--- src/rtl/mult_control_unit.sv ---
// Purpose : sequencer for a 4x4 shift-add multiplier built from three 74194 registers.
// Latency : Start sampled at edge E0 -> Done high in the cycle after E10 (CLEAR, LOAD, 4x ADD/SHIFT, DONE).
// Backpr. : none; Start is sampled only in IDLE and ignored (never queued) while an operation runs.
//
// Ports:
//   clock      rising-edge clock
//   reset      asynchronous active-low reset
//   Start      begin one multiply (sampled in IDLE only)
//   Shift1     S1 per register: [2] multiplier, [1] upper product, [0] lower product
//   Shift0     S0 per register, same mapping; {S1,S0}: 00 hold, 01 shift right, 11 load
//   DataReset  active-low datapath clear, registered, also low while reset is low
//   Busy       operation in progress
//   Done       product valid
//
// Optional feature: define MULT_CTRL_DONE_HOLD_EN to hold DONE (Done=1, Busy=0)
// until Start is seen low; otherwise Done is a single-cycle pulse.
module mult_control_unit (
  input  logic       clock,
  input  logic       reset,
  input  logic       Start,
  output logic [2:0] Shift1,
  output logic [2:0] Shift0,
  output logic       DataReset,
  output logic       Busy,
  output logic       Done
);

  localparam logic [2:0] ST_IDLE  = 3'd0;
  localparam logic [2:0] ST_CLEAR = 3'd1;
  localparam logic [2:0] ST_LOAD  = 3'd2;
  localparam logic [2:0] ST_ADD   = 3'd3;
  localparam logic [2:0] ST_SHIFT = 3'd4;
  localparam logic [2:0] ST_DONE  = 3'd5;

  logic [2:0] state_q, state_d;
  logic [1:0] count_q, count_d;
  logic       data_reset_q, data_reset_d;

  // Next-state and iteration counter.
  always_comb begin
    state_d = state_q;
    count_d = count_q;
    case (state_q)
      ST_IDLE: begin
        if (Start) state_d = ST_CLEAR;
      end
      ST_CLEAR: begin
        count_d = 2'd0;
        state_d = ST_LOAD;
      end
      ST_LOAD: begin
        state_d = ST_ADD;
      end
      ST_ADD: begin
        state_d = ST_SHIFT;
      end
      ST_SHIFT: begin
        // Count wraps back to 0 on the fourth shift, ready for the next run.
        count_d = count_q + 2'd1;
        state_d = (count_q == 2'd3) ? ST_DONE : ST_ADD;
      end
      ST_DONE: begin
`ifdef MULT_CTRL_DONE_HOLD_EN
        // Leaving only on Start low forces a low-then-high edge for the next run.
        if (!Start) state_d = ST_IDLE;
`else
        state_d = ST_IDLE;
`endif
      end
      default: begin
        state_d = ST_IDLE;
      end
    endcase
    // Registered from next-state so the clear pin sees a clean flop output
    // that is low for exactly the CLEAR cycle.
    data_reset_d = (state_d != ST_CLEAR);
  end

  always_ff @(posedge clock or negedge reset) begin
    if (!reset) begin
      state_q      <= ST_IDLE;
      count_q      <= 2'd0;
      data_reset_q <= 1'b1;
    end else begin
      state_q      <= state_d;
      count_q      <= count_d;
      data_reset_q <= data_reset_d;
    end
  end

  // Gating with reset keeps the datapath cleared for the whole reset interval.
  assign DataReset = data_reset_q & reset;

  // Moore output decode.
  always_comb begin
    Shift1 = 3'b000;
    Shift0 = 3'b000;
    Busy   = 1'b1;
    Done   = 1'b0;
    case (state_q)
      ST_IDLE: begin
        Busy = 1'b0;
      end
      ST_LOAD: begin
        Shift1 = 3'b100;
        Shift0 = 3'b100;
      end
      ST_ADD: begin
        Shift1 = 3'b010;
        Shift0 = 3'b010;
      end
      ST_SHIFT: begin
        Shift1 = 3'b000;
        Shift0 = 3'b111;
      end
      ST_DONE: begin
        Done = 1'b1;
`ifdef MULT_CTRL_DONE_HOLD_EN
        Busy = 1'b0;
`endif
      end
      default: begin
      end
    endcase
  end

endmodule

--- config.mk ---
export PLATFORM = ihp-sg13g2
export DESIGN_NAME = mult_control_unit
export DESIGN_NICKNAME = d
export VERILOG_FILES = /design/src/rtl/mult_control_unit.sv
export SDC_FILE = /design/constraint.sdc
export NUM_CORES = 1
export LEC_CHECK = 0
export BUFFER_PORTS_ARGS = -buffer_cell sg13g2_buf_4
export CAP_MARGIN = 5
export CORE_AREA = 18 18 81 84
export DETAILED_ROUTE_END_ITERATION = 8
export DIE_AREA = 0 0 99 102
export GPL_ROUTABILITY_DRIVEN = 0
export HOLD_SLACK_MARGIN = 0.15
export PLACE_DENSITY = 0.3
export SETUP_SLACK_MARGIN = 0.2
export SLEW_MARGIN = 20
export SYNTH_ARGS = -nofsm -noshare
export SYNTH_HDL_FRONTEND = slang
export SYNTH_SLANG_ARGS = --single-unit
--- constraint.sdc ---
create_clock -name clock -period 1.4 [get_ports clock]
set_input_delay 0.21 -clock clock [delete_from_list [all_inputs] [get_ports clock]]
set_output_delay 0.21 -clock clock [all_outputs]
set_load 0.03 [all_outputs]
==> results.txt, run 1 <==
status - complete, no violations
hold path start - Start
Fmax - 0.9625 GHz
Max-slew headroom - 94.61%
Setup Buffers After CTS - 0
Detail Route Antenna Nets - 0
WL Metal2 - 736 um
Cell Area, Placed - 783.8 um^2
largest net degree at the start of global routing - 8
P per Cell Area - 1149 mW/mm^2
Critical Path End Type - primary output
wire length per cell - 21.03 um
starting density of the core - 16.52%
P&R area growth vs syn - 22.47%
initial antenna violation count - 0
CTS Sinks - 6
Clock transition at path regs - 40 ps
sequential fraction of the synthesis area - 44.39%
family with the most delay on the worst path - simple AND/OR/NAND/NOR gates
Syn Inst Count - 45
max-slew violations - 0
number of inserted diodes - 0
Worst Hold Class - in -> reg
vias in the first global route - 353
CTS tree - done
crit path kind - reg -> out
VDD IR max - 4723 uV
most frequent cells in the layout - buf_4, nand2_1, dfrbpq_1
number of well taps - 0
Post-Syn Nets - 48
Cell variety after synth - 20
Post-Syn Area - 662.3 um^2
total of max-cap violations - 0
Worst-Margin Slew - 135.1 ps
Total GRT Usage - 1.992%
final setup skew - 2.436 ps
grt ovf - 0
Max Buffers Root-to-Sink - 2
global-route wire length before repair - 2095 um
max-fanout violation count - 0
port bufs - 10
period utilization - 74.21%
CP Launch Point - state_q[1]$_DFF_PN0_
CTS Root Cell - buf_2
Multi-input gate area - 293.9 um^2
Post-route DRC - 0
via-per-instance ratio - 5.155
final number of hold-violating endpoints - 0
filler instances - 307
unrepaired setup endpoints after global routing - false
Fin Setup TNS - 0 ps
DR WL Metal4 - 0 um
Tmin final - 1039 ps
nets - 63
die area - 0.01010 mm^2
WP buf/inv - 2
final instance area - 811.0 um^2
die height - 102 um
First DRT Iteration DRCs - 27
Critical Path RT - 1190 ps
# hold bufs at CTS - 0
CP Launch Type - flip-flop
via count - 299
io pins - 12
Seq. cell area - 293.9 um^2
max incr delay on CP - 210 ps
Crit path top cell by count - nand2_1
Cell Chain, Critical Path - buf_1 > nor2_2 > nand2_1 > nand2_1 > buf_4
P_leak - 0.2003 uW
core area - 0.004010 mm^2
CP max FO - 6
Synth Register Bits - 6
Metal3 WL - 483 um
# setup viols final - 0
CTS HTree Levels - 1
drt first pass iters - 4
share of cells above drive strength 1 - 29.31%
HPWL Detailed - 1016 um
CTS resizes - 0
commonest non-fill, non-tap cell in the layout - buf_4
Rows - 17
CP max stage cell - dfrbpq_1
worst path arrival time - 830 ps
Skew-Pair Late Insertion Delay - 140 ps
Critical R2R Launch - state_q[2]$_DFF_PN0_
Num CTS Buffers - 3
Syn Area/Cell - 14.72 um^2
Routed WL - 1220 um
number of synthesis warnings - 1
Die W - 99 um
## metal layers
| layer | track usage (%) | share of wire (%) |
|---|---|---|
| Metal2 | 5.125 | 60 |
| Metal5 | 0 | 0 |
| Metal3 | 3.047 | 40 |
| Metal4 | 0 | 0 |
## report_power, final
part	total (uW)	internal [uW]	switching, uW
logic	456	204	252
clock network	81.3	42.1	39.1
registers	395	341	53.3
total	932	587	344
## Yosys cell counts
cell type	instances	area, um^2
nand2_1	7	50.80
dfrbpq_1	6	293.9
o21ai_1	5	45.36
a21oi_1	4	36.29
inv_1	4	21.77
nor2_1	3	21.77
nor2b_1	3	27.22
a21o_1	1	12.70
a21oi_2	1	14.52
a22oi_1	1	10.85
and2_1	1	9.072
buf_1	1	7.258
buf_4	1	14.52
buf_8	1	23.59
mux2_1	1	18.14
nand2b_1	1	9.072
nand2b_2	1	14.52
nor2_2	1	10.89
nor2b_2	1	12.70
tielo	1	7.258
## through the flow
step	hold slack, ps	std cells	worst slack (ps)	utilization, %	power (uW)
3_3_place_gp	334.6	55	513.7	19.55	871.6
4_1_cts	226.0	58	342.3	20.23	943.7
2_1_floorplan	291.3	45	562.8	-	715.1
6_report	230.2	58	361.0	20.23	931.6
3_5_place_dp	321.4	55	510.4	19.55	859.0
5_1_grt	231.5	58	246.0	20.23	1005
## worst paths after layout
kind	end	slack [ps]	cells past startpoint
worst max-delay path	Shift0[1]	360	5
max in group asynchronous	state_q[1]$_DFF_PN0_	1100	1
worst max register to register	count_q[0]$_DFFE_PN0P_	620	4
worst min-delay path	data_reset_q$_DFF_PN1_	230	3
worst min register to register	count_q[1]$_DFFE_PN0P_	330	2
min in group asynchronous	count_q[1]$_DFFE_PN0P_	280	1
## worst register-to-register path: cells and delay by family, from the launching register on
| kind | cells | stage delay [ps] |
|---|---|---|
| muxes | 1 | 120 |
| and+or+nand+nor | 1 | 70 |
| DFF | 1 | 220 |
| AOI/OAI and AO/OA | 1 | 80 |
| buffers and inverters | 1 | 160 |
## state kept, by name, indices dropped and copies added (netlist names)
name,count
count_q,2
data_reset_q,1
state_q,3
## area by class of cell
class                      instances  area share [%]
multi-input combinational         31           36.24
timing repair buffer              13           20.58
tie                                1          0.8949
sequential                         6           36.24
inverter                           4           2.685
clock buffer                       3           3.356
## cells by family (layout without fill, tap and decap cells)
family	count (synthesis)	count (layout)	share of synthesized area, %
AND/OR/NAND/NOR	18	18	23.56
AO/OA/AOI/OAI	12	12	18.08
buffers and inverters	7	20	10.14
flip-flops	6	6	44.39
other	1	1	1.096
multiplexers	1	1	2.740
(Power assumes the default switching activity.)
==> run 2, diff against run 1 <==
- ABC_AREA: default -> 1
- clock period: 1.4 -> 0.9 ns (I/O delays scaled with it)
==> run 2 against run 1 <==
Compared with the run above:
- core utilization up 3.8 points
- area after synthesis down 14%
- flip-flop and latch count unchanged
- critical path type unchanged
- largest cell class is now non-clock buffers
- largest power group unchanged
==> results.txt, run 2 <==
core area - 0.004010 mm^2
io pins - 12
Critical Path RT - 760 ps
max-fanout violation count - 0
VDD IR max - 5094 uV
Detail Route Antenna Nets - 0
Worst Hold End - data_reset_q$_DFF_PN1_
CP max FO - 4
Post-Syn Nets - 41
Worst-Margin Slew - 131.1 ps
HPWL Detailed - 889.7 um
Hold Crit Depth - 2
CP Launch Type - flip-flop
# hold bufs at CTS - 0
Worst Hold Class - in -> reg
total of max-cap violations - 0
CTS tree - done
filler instances - 300
final setup skew - 6.849 ps
Synth Register Bits - 6
dominant synthesized flop cell - dfrbpq_1
grt ovf - 0
Layout Utilization - 23.98%
CP max stage cell - dfrbpq_2
GRT Metal4 Usage - 0%
Die W - 99 um
Metal3 Resource Use GR - 2.415%
Max Buffers Root-to-Sink - 2
main combinational cell family by area after synthesis - simple AND/OR/NAND/NOR gates
CTS Sinks - 6
Top reg by flops - state_q
Max-slew headroom - 94.77%
Metal3 WL - 470 um
vias in the first global route - 328
number of synthesis warnings - 1
most frequent cells in the layout - buf_1, buf_2, buf_8
drt first pass iters - 4
Cell Chain, Critical Path - inv_2 > nor3_2 > buf_2 > buf_8
crit path kind - reg -> out
Syn Area/Cell - 15.04 um^2
Yosys top cell by area - dfrbpq_1
port bufs - 10
P per Cell Area - 1731 mW/mm^2
worst path arrival time - 720 ps
via count - 329
Syn Inst Count - 38
wire length per cell - 19.85 um
grt peak-use layer - Metal2
mux contribution to synthesized area - 0%
Synth top area share - 51.43%
Tmin final - 853.0 ps
largest registers - state_q (3), count_q (2), data_reset_q (1)
Skew-Pair Late Insertion Delay - 150 ps
Routed WL - 1310 um
number of well taps - 0
max-slew violations - 0
global-route wire length before repair - 2008 um
synth cell count leaders - nand2_1, dfrbpq_1, nand3_1
Fmax - 1.172 GHz
final number of hold-violating endpoints - 0
period utilization - 94.78%
Total GRT Usage - 1.898%
largest net degree at the start of global routing - 8
XOR/XNOR Fraction of Synth Area - 0%
status - complete, no violations
r2r endpoint - count_q[1]$_DFFE_PN0P_
Critical Path End Type - primary output
Clock transition at path regs - 40 ps
share of cells above drive strength 1 - 50.00%
commonest non-fill, non-tap cell in the layout - buf_1
Cell variety after synth - 15
First DRT Iteration DRCs - 21
Simple-Gate Fraction of Synth Area - 37.78%
Num CTS Buffers - 3
WL Metal2 - 818 um
Critical R2R Launch - state_q[2]$_DFF_PN0_
Fin Setup TNS - 0 ps
CTS HTree Levels - 1
starting density of the core - 14.25%
max incr delay on CP - 210 ps
synth top area cells - dfrbpq_1, nand3_1, nand2_1, nor3_2, inv_1
Post-route DRC - 0
die area - 0.01010 mm^2
post-synthesis compound-gate area fraction - 1.587%
# setup viols final - 0
Rows - 17
P_leak - 0.1953 uW
Post-Syn Area - 571.5 um^2
hold path start - Start
CTS Root Cell - buf_2
die height - 102 um
r2r setup slk - 90 ps
DR WL Metal4 - 21 um
nets - 70
R2R cell count - 7
via-per-instance ratio - 4.985
unrepaired setup endpoints after global routing - true
GR Util Metal2 - 5.501%
P&R area growth vs syn - 68.25%
initial antenna violation count - 0
top-count cell post-synth - nand2_1
number of inserted diodes - 0
sequential fraction of the synthesis area - 51.43%
max reg flops - 3
[run 2: cell count changes after synthesis, moves of 2 or more]
cell / change
nor3_2: +2
a21oi_1: -4
o21ai_1: -4
nor2_1: -2
nand3_1: +6
[run 2: timing repair]
item,in CTS,in global routing
setup endpoints to repair,10,13
pin swaps,7,0
gates resized for setup,12,3
setup buffers,13,1
[run 2: worst max-delay path by stage]
stage,start,endpoint,slack (ps),cells after the start
after floorplan,state_q[2]$_DFF_PN0_,Shift0[2],110,4
after global placement,state_q[1]$_DFF_PN0_,Shift0[2],140,5
after detailed placement,state_q[2]$_DFF_PN0_,count_q[1]$_DFFE_PN0P_,160,5
after CTS,state_q[1]$_DFF_PN0_,Shift1[2],70,4
after global routing,state_q[2]$_DFF_PN0_,Shift1[1],0.8,4
final,state_q[1]$_DFF_PN0_,Shift1[2],50,4
[run 2: final cells by class]
cell class	count	area (um^2)	share of cell area [%]
timing repair buffer	25	332.0	34.53
sequential	6	299.4	31.13
multi-input combinational	24	243.1	25.28
inverter	6	45.36	4.717
clock buffer	4	34.47	3.585
tie	1	7.258	0.7547
[run 2: power breakdown]
group | switching [uW] | internal [uW] | total (uW)
clock | 68.3 | 78.0 | 146
combinational | 434 | 475 | 909
sequential | 71.0 | 539 | 610
total | 573 | 1090 | 1670
[run 2: critical path, delay by kind of cell, from the launching register on]
kind	cells	cell delay (ps)
buf+inv	3	240
simple gates	1	120
flops	1	210
[run 2: kinds of logic (layout without fill, tap and decap cells)]
family | after synthesis | in the layout
flops | 6 | 6
buf+inv | 7 | 35
simple gates | 23 | 23
other cells | 1 | 1
compound gates | 1 | 1
[run 2: metrics by stage]
| stage | power, uW | area (um^2) | hold WS (ps) | cells | setup WS [ps] |
|---|---|---|---|---|---|
| 6_report | 1665 | 961.6 | 153.6 | 66 | 47.00 |
| 4_1_cts | 1638 | 934.4 | 157.7 | 65 | 66.66 |
| 3_5_place_dp | 1231 | 733.0 | 299.8 | 48 | 160.5 |
| 5_1_grt | 1764 | 961.6 | 151.9 | 66 | 0.7901 |
| 3_3_place_gp | 1249 | 733.0 | 305.4 | 48 | 144.9 |
| 2_1_floorplan | 985.8 | 587.9 | 232.0 | 38 | 108.3 |
[run 2: per-layer routing]
layer / up-vias / share of wire [%]
Metal4: 0 / 1.6
Metal5: - / 0
Metal3: 6 / 36
Metal1: 177 / -
Metal2: 146 / 62
==> run 3, diff against run 2 <==
==> constraint.sdc (replaced) <==
create_clock -name clock -period 0.9 [get_ports clock]
set_input_delay 0.18 -clock clock [delete_from_list [all_inputs] [get_ports clock]]
set_output_delay 0.18 -clock clock [all_outputs]
set_load 0.03 [all_outputs]
==> run 3 against run 2 <==
Compared with the run above:
- the flow now finishes with violations (setup timing)
- global-route usage rose by 0.18 points
- worst hold slack improved by 45 ps
- largest power group unchanged
- flip-flop and latch count is the same
- cell count grew 9.1%
- largest cell class unchanged
- first-iteration DRC count decreased by 33%
- sequential power rose by 2%
- critical path type is now reg -> reg
- maximum frequency is 6.5% lower
- count of clock-buffer cells in the layout is the same
- worst setup slack got worse by 59 ps
==> results.txt, run 3 (synthesized netlist as in run 2, its figures left out) <==
P&R area growth vs syn - 76.19%
Fin Setup TNS - -23.59 ps
Top reg by flops - state_q
Design Power - 1726 uW
Max Buffers Root-to-Sink - 2
Tmin final - 912.2 ps
# hold bufs at CTS - 0
P per Cell Area - 1714 mW/mm^2
drt first pass iters - 2
total of max-cap violations - 0
CTS Sinks - 6
Fmax - 1.096 GHz
share of cells above drive strength 1 - 45.83%
Rows - 17
Metal3 WL - 504 um
via count - 337
core area - 0.004010 mm^2
vias in the first global route - 324
r2r endpoint - state_q[2]$_DFF_PN0_
CP endpoint - state_q[2]$_DFF_PN0_
initial antenna violation count - 0
Crit path top cell by count - buf_1
max-slew violations - 0
Post-route DRC - 0
pre-CTS setup slack - 104.0 ps
Num CTS Buffers - 3
HPWL Detailed - 954.5 um
Routed WL - 1397 um
largest registers - state_q (3), count_q (2), data_reset_q (1)
CTS HTree Levels - 1
max reg flops - 3
final number of hold-violating endpoints - 0
# setup viols final - 2
r2r setup slk - -10 ps
min setup slack post-route - -12.24 ps
crit path kind - reg -> reg
Metal3 Resource Use GR - 2.378%
Max-slew headroom - 94.84%
port bufs - 10
Die W - 99 um
most frequent cells in the layout - buf_1, buf_2, buf_8
via-per-instance ratio - 4.681
Critical R2R Launch - state_q[2]$_DFF_PN0_
First DRT Iteration DRCs - 14
status - finished with violations
CTS tree - done
family with the most delay on the worst path - buffers and inverters
period utilization - 101.4%
max incr delay on CP - 210 ps
VDD IR max - 3311 uV
max-fanout violation count - 0
failing checks - setup timing
WL Metal2 - 888 um
Detail Route Antenna Nets - 0
unrepaired setup endpoints after global routing - true
Skew-Pair Late Insertion Delay - 140 ps
Total GRT Usage - 2.076%
WP buf/inv - 6
GR Util Metal2 - 6.347%
io pins - 12
global-route wire length before repair - 2152 um
number of well taps - 0
Clock transition at path regs - 40 ps
Hold Crit Depth - 2
R2R cell count - 8
CP Launch Type - flip-flop
starting density of the core - 14.25%
Stages on worst setup path - 8
CP max stage cell - dfrbpq_2
Critical Path RT - 920 ps
CP Launch Point - state_q[2]$_DFF_PN0_
Worst Hold Class - in -> reg
number of inserted diodes - 0
die area - 0.01010 mm^2
CTS Root Cell - buf_2
final setup skew - 2.561 ps
commonest non-fill, non-tap cell in the layout - buf_1
Worst-Margin Slew - 129.4 ps
largest net degree at the start of global routing - 8
nets - 76
CP max FO - 4
P_leak - 0.1928 uW
Cell Chain, Critical Path - inv_4 > nand3_1 > buf_1 > buf_1 > buf_1 > buf_1 > buf_2 > o21ai_1
worst path arrival time - 930 ps
grt peak-use layer - Metal2
die height - 102 um
Critical Path End Type - flip-flop
grt ovf - 0
wire length per cell - 19.40 um
GRT Metal4 Usage - 0%
DR WL Metal4 - 4 um
filler instances - 293
## run 3: cell count changes in the layout (fill, tap and decap cells not counted)
cell     previous run  this run
buf_1              11        16
nand2_2             4         3
inv_4               2         3
nand2_1             4         5
buf_2               7         8
inv_2               1         0
## run 3: layer usage
| layer | part of all wire [%] | up-vias |
|---|---|---|
| Metal4 | 0.29 | 0 |
| Metal3 | 36 | 2 |
| Metal2 | 64 | 145 |
| Metal5 | 0 | - |
| Metal1 | - | 190 |
## run 3: area by class of cell
cell class              instances  area, um^2  share of cell area [%]
flip-flops and latches          6       299.4                   29.73
tie cells                       1       7.258                  0.7207
inverters                       6       48.99                   4.865
multi-input cells              24       239.5                   23.78
repair buffers                 31       377.4                   37.48
clock buffers                   4       34.47                   3.423
## run 3: where the power goes
group          switching [uW]  internal [uW]  total, uW
combinational             445            516        961
clock                    63.3           77.9        141
sequential               84.6            539        624
## run 3: worst min-delay path by stage
stage,startpoint,endpoint
2_1_floorplan,reset,count_q[0]$_DFFE_PN0P_
3_3_place_gp,count_q[1]$_DFFE_PN0P_,count_q[1]$_DFFE_PN0P_
3_5_place_dp,count_q[1]$_DFFE_PN0P_,count_q[1]$_DFFE_PN0P_
4_1_cts,Start,data_reset_q$_DFF_PN1_
5_1_grt,Start,data_reset_q$_DFF_PN1_
6_report,Start,data_reset_q$_DFF_PN1_
## run 3: worst reg2reg max path: stages (launching register included)
cell	delay, ps
dfrbpq_2	210
inv_4	40
nand3_1	120
buf_1	100
buf_1	70
buf_1	80
buf_1	70
buf_2	70
o21ai_1	30
## run 3: stage by stage
stage,instances,hold WS [ps],cell area (um^2),util [%]
CTS,70,198.3,967.1,24.12
global route,72,194.6,1007,25.11
floorplan,38,277.0,587.9,-
global placement,49,311.1,740.3,18.46
detailed placement,49,306.4,740.3,18.46
finish,72,198.9,1007,25.11
## run 3: what timing repair did
| item | 4_1_cts | 5_1_grt |
|---|---|---|
| pin swaps | 6 | 2 |
| setup buffers | 17 | 2 |
| gates resized for setup | 10 | 5 |
| endpoints found under the setup margin | 11 | 13 |
